===== src/rtl/robot_nav_ctrl.sv =====
`default_nettype none
// ============================================================================
// robot_nav_ctrl : two-wheel 4-wire stepper navigation FSM with a bump-driven
//                  back-up / turn-away manoeuvre. Macro HALF_STEP_EN selects
//                  8-phase half-step coil drive instead of 4-phase full-step.
// Revision       : 1.0
// ============================================================================
module robot_nav_ctrl #(
  parameter int STEP_DIV     = 4,
  parameter int BACKUP_STEPS = 8,
  parameter int TURN_STEPS   = 4,
  parameter int SYNC_STAGES  = 2
) (
  input  logic       clk,
  input  logic       rst,
  input  logic       enable,
  input  logic [1:0] bump,
  output logic [3:0] wheel_wires_left,
  output logic [3:0] wheel_wires_right,
  output logic [1:0] nav_state,
  output logic       busy
);

`ifdef HALF_STEP_EN
  localparam int IDX_W = 3;
`else
  localparam int IDX_W = 2;
`endif
  localparam int CNT_MAX = (BACKUP_STEPS > TURN_STEPS) ? BACKUP_STEPS : TURN_STEPS;
  localparam int CNT_W   = $clog2(CNT_MAX + 1);
  localparam int DIV_W   = $clog2(STEP_DIV);
  localparam int SYNC_W  = 2 * SYNC_STAGES;

  localparam logic [DIV_W-1:0] c_DIV_LAST    = DIV_W'(STEP_DIV - 1);
  localparam logic [CNT_W-1:0] c_BACKUP_LAST = CNT_W'(BACKUP_STEPS - 1);
  localparam logic [CNT_W-1:0] c_TURN_LAST   = CNT_W'(TURN_STEPS - 1);
  localparam logic [IDX_W-1:0] c_IDX_ONE     = IDX_W'(1);

  typedef enum logic [1:0] {
    S_IDLE   = 2'b00,
    S_FWD    = 2'b01,
    S_BACKUP = 2'b10,
    S_TURN   = 2'b11
  } state_t;

  state_t             r_state, w_state_nxt;
  logic [DIV_W-1:0]   r_div, w_div_nxt;
  logic [CNT_W-1:0]   r_cnt, w_cnt_nxt;
  logic [IDX_W-1:0]   r_idx_l, r_idx_r, w_idx_l_nxt, w_idx_r_nxt;
  logic               r_turn_left, w_turn_left_nxt;
  logic [SYNC_W-1:0]  r_sync;
  logic [1:0]         r_sync_prev;
  logic [1:0]         w_sync_out, w_edge;
  logic               w_tick;
  logic [3:0]         r_wheel_l, r_wheel_r;
  logic               r_busy;

  function automatic logic [3:0] f_coil(input logic [IDX_W-1:0] idx);
`ifdef HALF_STEP_EN
    case (idx)
      3'd0:    f_coil = 4'b0001;
      3'd1:    f_coil = 4'b0011;
      3'd2:    f_coil = 4'b0010;
      3'd3:    f_coil = 4'b0110;
      3'd4:    f_coil = 4'b0100;
      3'd5:    f_coil = 4'b1100;
      3'd6:    f_coil = 4'b1000;
      default: f_coil = 4'b1001;
    endcase
`else
    f_coil = 4'b0001 << idx;
`endif
  endfunction

  // Both bump bits share one shift register; the oldest pair is the synchronised value.
  assign w_sync_out = r_sync[SYNC_W-1 -: 2];
  assign w_edge     = w_sync_out & ~r_sync_prev;
  assign w_tick     = (r_div == c_DIV_LAST);

  always_comb begin
    w_state_nxt     = r_state;
    w_cnt_nxt       = r_cnt;
    w_idx_l_nxt     = r_idx_l;
    w_idx_r_nxt     = r_idx_r;
    w_turn_left_nxt = r_turn_left;
    if (!enable) begin
      w_state_nxt = S_IDLE;
      w_cnt_nxt   = '0;
    end else begin
      case (r_state)
        S_IDLE: w_state_nxt = S_FWD;
        S_FWD: begin
          if (w_tick) begin
            w_idx_l_nxt = r_idx_l + c_IDX_ONE;
            w_idx_r_nxt = r_idx_r - c_IDX_ONE;
          end
          if (w_edge != 2'b00) begin
            w_state_nxt     = S_BACKUP;
            w_turn_left_nxt = ~w_edge[0];
            w_cnt_nxt       = '0;
          end
        end
        S_BACKUP: begin
          if (w_tick) begin
            w_idx_l_nxt = r_idx_l - c_IDX_ONE;
            w_idx_r_nxt = r_idx_r + c_IDX_ONE;
            if (r_cnt == c_BACKUP_LAST) begin
              w_state_nxt = S_TURN;
              w_cnt_nxt   = '0;
            end else begin
              w_cnt_nxt = r_cnt + CNT_W'(1);
            end
          end
        end
        default: begin
          if (w_tick) begin
            w_idx_l_nxt = r_turn_left ? (r_idx_l - c_IDX_ONE) : (r_idx_l + c_IDX_ONE);
            w_idx_r_nxt = r_turn_left ? (r_idx_r - c_IDX_ONE) : (r_idx_r + c_IDX_ONE);
            if (r_cnt == c_TURN_LAST) begin
              w_state_nxt = S_FWD;
              w_cnt_nxt   = '0;
            end else begin
              w_cnt_nxt = r_cnt + CNT_W'(1);
            end
          end
        end
      endcase
    end
    // Restart the step period on every state change so each state starts with a full period.
    if ((w_state_nxt != r_state) || (w_state_nxt == S_IDLE) || w_tick) begin
      w_div_nxt = '0;
    end else begin
      w_div_nxt = r_div + DIV_W'(1);
    end
  end

  always_ff @(posedge clk or negedge rst) begin
    if (!rst) begin
      r_state     <= S_IDLE;
      r_div       <= '0;
      r_cnt       <= '0;
      r_idx_l     <= '0;
      r_idx_r     <= '0;
      r_turn_left <= 1'b0;
      r_sync      <= '0;
      r_sync_prev <= 2'b00;
      r_wheel_l   <= 4'b0000;
      r_wheel_r   <= 4'b0000;
      r_busy      <= 1'b0;
    end else begin
      r_state     <= w_state_nxt;
      r_div       <= w_div_nxt;
      r_cnt       <= w_cnt_nxt;
      r_idx_l     <= w_idx_l_nxt;
      r_idx_r     <= w_idx_r_nxt;
      r_turn_left <= w_turn_left_nxt;
      r_sync      <= {r_sync[SYNC_W-3:0], bump};
      r_sync_prev <= w_sync_out;
      r_wheel_l   <= (w_state_nxt == S_IDLE) ? 4'b0000 : f_coil(w_idx_l_nxt);
      r_wheel_r   <= (w_state_nxt == S_IDLE) ? 4'b0000 : f_coil(w_idx_r_nxt);
      r_busy      <= (w_state_nxt == S_BACKUP) || (w_state_nxt == S_TURN);
    end
  end

  assign wheel_wires_left  = r_wheel_l;
  assign wheel_wires_right = r_wheel_r;
  assign nav_state         = r_state;
  assign busy              = r_busy;

endmodule
`default_nettype wire


===== config.mk =====
export PLATFORM = asap7
export DESIGN_NAME = robot_nav_ctrl
export DESIGN_NICKNAME = d
export VERILOG_FILES = /design/src/rtl/robot_nav_ctrl.sv
export SDC_FILE = /design/constraint.sdc
export NUM_CORES = 1
export LEC_CHECK = 0
export ABC_AREA = 1
export ABC_CLOCK_PERIOD_IN_PS = 420
export BUFFER_PORTS_ARGS = -buffer_cell BUFx3_ASAP7_75t_R
export CAP_MARGIN = 20
export CORE_MARGIN = 1
export CORE_UTILIZATION = 39
export CORNER = TC
export CTS_BUF_LIST = BUFx2_ASAP7_75t_R BUFx4_ASAP7_75t_R BUFx8_ASAP7_75t_R
export CTS_CLUSTER_DIAMETER = 15
export DETAILED_ROUTE_END_ITERATION = 7
export SLEW_MARGIN = 20
export SYNTH_ARGS = -nofsm -noshare
export SYNTH_HDL_FRONTEND = slang
export SYNTH_SLANG_ARGS = --single-unit

===== constraint.sdc =====
# times in ps, capacitances in fF
create_clock -name clk -period 420 [get_ports clk]
set_input_delay 21 -clock clk [delete_from_list [all_inputs] [get_ports clk]]
set_output_delay 21 -clock clk [all_outputs]
set_load 0.5 [all_outputs]

==> results of run 1 <==
==> tightest hold or removal path, cell delays in order <==
cell	delay [ps]
BUFx2	15
BUFx3	25
OA21x2	21
==> repair_timing <==
| item | in CTS | in global routing |
|---|---|---|
| endpoints found under the hold margin | 36 | 0 |
| gates resized for setup | 0 | 0 |
| hold buffers | 9 | 0 |
==> cells in the mapped netlist <==
library cell and n:
OA211x2 1, AND2x2 6, DFFASRHQNx1 27, NOR3x1 2
INVx8 2, NAND3x1 2, INVx2 5, OA21x2 2
AND4x1 1, AO21x1 2, AND2x4 1, AND3x1 5
XNOR2x2 4, INVx1 23, BUFx4f 1, TIEHIx1 1
AOI22x1 1, AOI21x1 8, OR3x1 4, BUFx2 1
NAND2x2 1, NAND2x1 18, XOR2x2 6, BUFx12f 2
INVx3 2, BUFx6f 1, INVx5 1, NOR2x1 18
NOR2x2 4, OAI21x1 17
==> stage by stage <==
stage | setup WS [ps] | utilization
after global routing | 112 | 0.479
after CTS | 123 | 0.479
after global placement | 136 | 0.464
after detailed placement | 130 | 0.464
after floorplan | 190 | -
final | 125 | 0.479
==> power groups by stage <==
stage	clock network, mW	logic (mW)	registers, mW
floorplan	0	0.102	0.0907
finish	0.0312	0.113	0.0932
global placement	0	0.112	0.0957
detailed placement	0	0.112	0.0958
CTS	0.0320	0.114	0.0934
global route	0.0338	0.119	0.0945
==> registers in the layout, summed over array words and instances, names as in the netlist <==
| signal | flops |
|---|---|
| r_turn_left | 1 |
| wheel_wires_left | 4 |
| r_cnt | 4 |
| nav_state | 1 |
| r_idx_l | 2 |
| wheel_wires_right | 4 |
| r_sync_prev | 2 |
| r_div | 2 |
| r_idx_r | 2 |
| busy | 1 |
| r_sync | 4 |
==> cell families after synthesis <==
| logic type | after synthesis | synth area share |
|---|---|---|
| AND/OR/NAND/NOR | 62 | 0.251 |
| buffers and inverters | 38 | 0.111 |
| AO/OA/AOI/OAI | 31 | 0.147 |
| flip-flops | 27 | 0.423 |
| XOR/XNOR | 10 | 0.0662 |
| other | 1 | 0.00181 |
==> per-layer routing <==
| layer | GRT usage | up-vias |
|---|---|---|
| M1 | - | 586 |
| M2 | 0.101 | 801 |
| M3 | 0.0950 | 40 |
| M4 | 0.0141 | 8 |
| M5 | 0.0116 | 0 |
| M6 | 0 | 0 |
| M7 | 0 | - |
==> area by class of cell <==
| class | instances | share of cell area |
|---|---|---|
| Inverter | 33 | 0.0647 |
| Sequential cell | 27 | 0.361 |
| Multi-Input combinational cell | 103 | 0.396 |
| Tie cell | 27 | 0.0416 |
| Tap cell | 56 | 0.0576 |
| Timing Repair Buffer | 24 | 0.0694 |
| Clock buffer | 3 | 0.00771 |
| Clock inverter | 1 | 0.00206 |
==> worst min-delay path by stage <==
stage / slack (ps) / cells after the start / endpoint
5_1_grt: 6 / 4 / r_sync[0]$_DFF_PN0_
4_1_cts: 7 / 4 / r_sync[0]$_DFF_PN0_
3_5_place_dp: 25 / 1 / r_sync[0]$_DFF_PN0_
2_1_floorplan: -0.2 / 0 / busy$_DFF_PN0_
3_3_place_gp: 25 / 1 / r_sync[0]$_DFF_PN0_
6_report: 9 / 3 / busy$_DFF_PN0_
==> impl_metrics.env, run 1 <==
export IMPL_final_max_slew_viol_count=0
export IMPL_worst_path_max_delay_cell="DFFASRHQNx1"
export IMPL_crit_start="r_div[0]$_DFF_PN0_"
export IMPL_vdd_drop_max_mv=1.81
export IMPL_cp_endpoint="wheel_wires_right[3]$_DFF_PN0_"
export IMPL_tightest_slew_ps=121
export IMPL_p_leak_nw=19.7
export IMPL_cp_start_kind="register"
export IMPL_worstHoldStart="enable"
export IMPL_sequentialPowerShare=0.393
export IMPL_dieArea_sq_um=97.6
export IMPL_gp_congestion=0.503
export IMPL_dp_cells=261
export IMPL_worstHoldPathType="primary input to register"
export IMPL_rsz0062_at_grt="no"
export IMPL_drc=0
export IMPL_rows=28
export IMPL_dp_hpwl_um=266
export IMPL_cp_slowest_stage_delay_ps=85
export IMPL_wl_m4_um=20
export IMPL_register_area_sq_um=10.2
export IMPL_ys_ff_latch=27
export IMPL_power_density_mw_per_mm2=8360
export IMPL_wl_m2_um=137
export IMPL_antennaDiodeCount=0
export IMPL_finalHoldViolations=0
export IMPL_core_sq_um=59.2
export IMPL_grt_pass1_vias=1361
export IMPL_finalSetupViolCount=0
export IMPL_post_dp_cell_area_sq_um=27.4
export IMPL_root_buffer="BUFx2"
export IMPL_syn2layout_area_growth_pct=17.2
export IMPL_yosysWarningCount=1
export IMPL_r2r_start="r_div[0]$_DFF_PN0_"
export IMPL_drive_above_1_share=0.289
export IMPL_status="completed"
export IMPL_grt_ovfl_total=0
export IMPL_fmax_mhz=3390
export IMPL_multi_input_area_sq_um=11.2
export IMPL_cp_end_kind="register"
export IMPL_path_clk_slew_ps=47
export IMPL_grt_max_degree=28
export IMPL_comb_power_share=0.476
export IMPL_top_layer="M5"
export IMPL_first_iter_violations=25
export IMPL_fin_area_sq_um=28.4
export IMPL_relSlewSlack=0.621
export IMPL_path_depth=5
export IMPL_yosys_top_cells_area="DFFASRHQNx1 (42%), OAI21x1 (8.2%), NAND2x1 (6.5%), NOR2x1 (6.5%), INVx1 (4.2%)"
export IMPL_clockBufferDepth=2
export IMPL_io_buffers=15
export IMPL_synth_top_area_frac=0.423
export IMPL_cts_sinks=27
export IMPL_netlist_area_sq_um=24.2
export IMPL_instances_no_fill=274
export IMPL_die_w_um=9.88
export IMPL_cp_top_family="flip-flops"
export IMPL_drt_total_wl_um=344
export IMPL_timing_final_crit_period_ps=295
export IMPL_track_usage=0.0458
export IMPL_p_int_mw=0.137
export IMPL_arrival_ps=330
export IMPL_p_total_mw=0.237
export IMPL_drtAntennaViolNets=0
export IMPL_via_count=1435
export IMPL_clock_latency_ps=52
export IMPL_io_pins=16
export IMPL_worstPathMaxFanout=11
export IMPL_fin_crit_sh=0.702
export IMPL_synth_distinct_cells=30
export IMPL_wl_per_cell_um=1.26
export IMPL_tns_ps=0
export IMPL_drtPass1Iterations=2
export IMPL_r2r_slack_ps=125
export IMPL_critical_path_class="register to register"
export IMPL_avgViaCountPerCell=5.24
export IMPL_nFillCells=335
export IMPL_cts_tree="built"
export IMPL_layout_common_cells="DFFASRHQNx1 (27), TIEHIx1 (27), INVx1 (23)"
export IMPL_cap_violations=0
export IMPL_die_h_um=9.88
export IMPL_critPathRequiredTime_ps=455
export IMPL_path_buf_inv=1
export IMPL_cts_buffers=3
export IMPL_clockPowerShare=0.131
export IMPL_postSynthCellCount=169
export IMPL_ys_seq_area_frac=0.423
export IMPL_r2r_cells=5
export IMPL_grt_pass1_wl_um=589
export IMPL_postCtsSetupBuffers=0
export IMPL_yosys_area_top_type="DFFASRHQNx1"
export IMPL_cts_max_level=1
export IMPL_timing_rr_end="wheel_wires_right[3]$_DFF_PN0_"
export IMPL_cpMostUsedCell="NOR2x1"
export IMPL_hold_slack_ps=8.82
export IMPL_worstPathCellList="NOR2x1 > OA211x2 > XNOR2x2 > INVx3 > NOR2x1"
export IMPL_nets=224
export IMPL_p_switching_mw=0.0999
export IMPL_routed_wl_m3_um=177
export IMPL_start_util=0.409
export IMPL_finClkSkew_ps=5.22
export IMPL_syn_area_per_cell_sq_um=0.143
export IMPL_swShare=0.421
Note: power is estimated with default switching activity, not from simulation.
==> inputs of run 2 (changes only) <==
--- a/config.mk
+++ b/config.mk
@@ -6,7 +6,7 @@
 export NUM_CORES = 1
 export LEC_CHECK = 0
 export ABC_AREA = 1
-export ABC_CLOCK_PERIOD_IN_PS = 420
+export ABC_CLOCK_PERIOD_IN_PS = 280
 export BUFFER_PORTS_ARGS = -buffer_cell BUFx3_ASAP7_75t_R
 export CAP_MARGIN = 20
 export CORE_MARGIN = 1
==> constraint.sdc (replaced) <==
# times in ps, capacitances in fF
create_clock -name clk -period 280 [get_ports clk]
set_input_delay 14 -clock clk [delete_from_list [all_inputs] [get_ports clk]]
set_output_delay 14 -clock clk [all_outputs]
set_load 0.5 [all_outputs]
==> run 2 against run 1 <==
  * Combinational power is 57% higher
  * Non-clock buffer count increased by 10
  * Largest power group unchanged
  * Maximum frequency up 15%
  * Critical path type unchanged
  * Flip-flop and latch count is the same
  * Design area is 3.0% higher
  * Largest cell class unchanged
  * Critical endpoint is now r_idx_l[1]$_DFF_PN0_
  * Die area is the same
  * Critical path depth grew 2
  * Utilization increased by 1.5 points
  * Via count grew 1.9%
  * Wire length rose by 6.1%
  * Total power is 54% higher
  * Clock-buffer cell count is the same
==> impl_metrics.env, run 2 (synthesized netlist as in run 1, its figures left out) <==
export IMPL_drc=0
export IMPL_cp_end_kind="register"
export IMPL_worst_path_max_delay_cell="DFFASRHQNx1"
export IMPL_die_w_um=9.88
export IMPL_clockBufferDepth=2
export IMPL_gp_congestion=0.549
export IMPL_drtAntennaViolNets=0
export IMPL_tightest_slew_ps=119
export IMPL_grt_ovfl_total=0
export IMPL_critPathRequiredTime_ps=318
export IMPL_p_total_mw=0.365
export IMPL_register_area_sq_um=10.2
export IMPL_worstPathCellList="BUFx3 > NOR2x1 > AND2x2 > OAI21x1 > NOR2x1 > OAI21x1 > NAND2x1"
export IMPL_clock_latency_ps=54
export IMPL_cts_buffers=3
export IMPL_power_density_mw_per_mm2=12500
export IMPL_cap_violations=0
export IMPL_io_pins=16
export IMPL_fin_util=0.494
export IMPL_cts_sinks=27
export IMPL_cts_tree="built"
export IMPL_status="completed"
export IMPL_critical_path_class="register to register"
export IMPL_start_util=0.409
export IMPL_rows=28
export IMPL_wl_m4_um=19
export IMPL_grt_pass1_wl_um=627
export IMPL_r2r_cells=7
export IMPL_timing_rr_end="r_idx_l[1]$_DFF_PN0_"
export IMPL_fin_ws_ps=23.4
export IMPL_r2r_slack_ps=23
export IMPL_finClkSkew_ps=5.89
export IMPL_die_h_um=9.88
export IMPL_routed_wl_m3_um=208
export IMPL_dieArea_sq_um=97.6
export IMPL_io_buffers=15
export IMPL_cp_start_kind="register"
export IMPL_drive_above_1_share=0.320
export IMPL_first_iter_violations=22
export IMPL_fmax_mhz=3900
export IMPL_arrival_ps=294
export IMPL_path_clk_slew_ps=52
export IMPL_via_count=1462
export IMPL_cts_max_level=1
export IMPL_worstPathMaxFanout=4
export IMPL_rsz0062_at_grt="no"
export IMPL_dp_cells=266
export IMPL_final_max_slew_viol_count=0
export IMPL_finalHoldViolations=0
export IMPL_tns_ps=0
export IMPL_r2r_start="busy$_DFF_PN0_"
export IMPL_wl_m2_um=129
export IMPL_root_buffer="BUFx2"
export IMPL_fin_area_sq_um=29.2
export IMPL_post_place_ws_ps=25.9
export IMPL_drt_total_wl_um=365
export IMPL_post_dp_cell_area_sq_um=27.9
export IMPL_dp_hpwl_um=293
export IMPL_hold_slack_ps=13.4
export IMPL_worstHoldPathType="primary input to asynchronous set/reset pin"
export IMPL_postCtsSetupBuffers=0
export IMPL_cp_top_family="flip-flops"
export IMPL_antennaDiodeCount=0
export IMPL_layout_common_cells="DFFASRHQNx1 (27), TIEHIx1 (27), INVx1 (23)"
export IMPL_nets=234
export IMPL_multi_input_area_sq_um=11.2
export IMPL_grt_max_degree=28
export IMPL_grt_pass1_vias=1432
export IMPL_wl_per_cell_um=1.29
export IMPL_path_buf_inv=1
export IMPL_finalSetupViolCount=0
export IMPL_avgViaCountPerCell=5.15
export IMPL_syn2layout_area_growth_pct=20.7
export IMPL_fin_crit_sh=0.917
export IMPL_track_usage=0.0497
export IMPL_relSlewSlack=0.629
export IMPL_instances_no_fill=284
export IMPL_cp_slowest_stage_delay_ps=102
export IMPL_p_leak_nw=20.9
export IMPL_vdd_drop_max_mv=2.49
export IMPL_drtPass1Iterations=3
export IMPL_nFillCells=343
export IMPL_timing_final_crit_period_ps=257
export IMPL_core_sq_um=59.2
run 2: how the worst max path moves through the flow:
stage                        from                            end  slack [ps]  depth (start not counted)
6_report           busy$_DFF_PN0_           r_idx_l[1]$_DFF_PN0_          23                          7
5_1_grt            busy$_DFF_PN0_  wheel_wires_left[2]$_DFF_PN0_          14                          7
4_1_cts            busy$_DFF_PN0_           r_idx_l[1]$_DFF_PN0_          23                          7
3_5_place_dp       busy$_DFF_PN0_           r_idx_l[1]$_DFF_PN0_          26                          7
3_3_place_gp       busy$_DFF_PN0_           r_idx_l[1]$_DFF_PN0_          28                          7
2_1_floorplan  r_div[0]$_DFF_PN0_           r_cnt[1]$_DFFE_PN0P_          50                          7
run 2: layer usage:
| metal | GRT usage | part of all wire | up-vias |
|---|---|---|---|
| M3 | 0.113 | 0.57 | 37 |
| M6 | 0 | 0 | 0 |
| M2 | 0.0971 | 0.35 | 809 |
| M1 | - | - | 606 |
| M7 | 0 | 0 | - |
| M4 | 0.0149 | 0.052 | 10 |
| M5 | 0.0134 | 0.019 | 0 |
run 2: power breakdown:
group	switching, mW	internal [mW]
registers	0.0212	0.115
clock network	0.0384	0.0139
logic	0.0952	0.0815
total	0.155	0.211
run 2: layout make-up:
cell class	instances	area share
inverter	33	0.0628
clock buffer	3	0.00748
tie	27	0.0404
multi-input combinational	103	0.385
clock inverter	1	0.00399
sequential	27	0.350
tap	56	0.0559
timing repair buffer	34	0.0948
run 2: tightest hold or removal path, delay by kind of cell:
family | cells | cell delay [ps]
buffers and inverters | 4 | 98
run 2: repair_timing:
action / in CTS / in global routing
gates resized for setup: 0 / 0
hold endpoints to repair: 42 / 0
hold buffers: 14 / 0
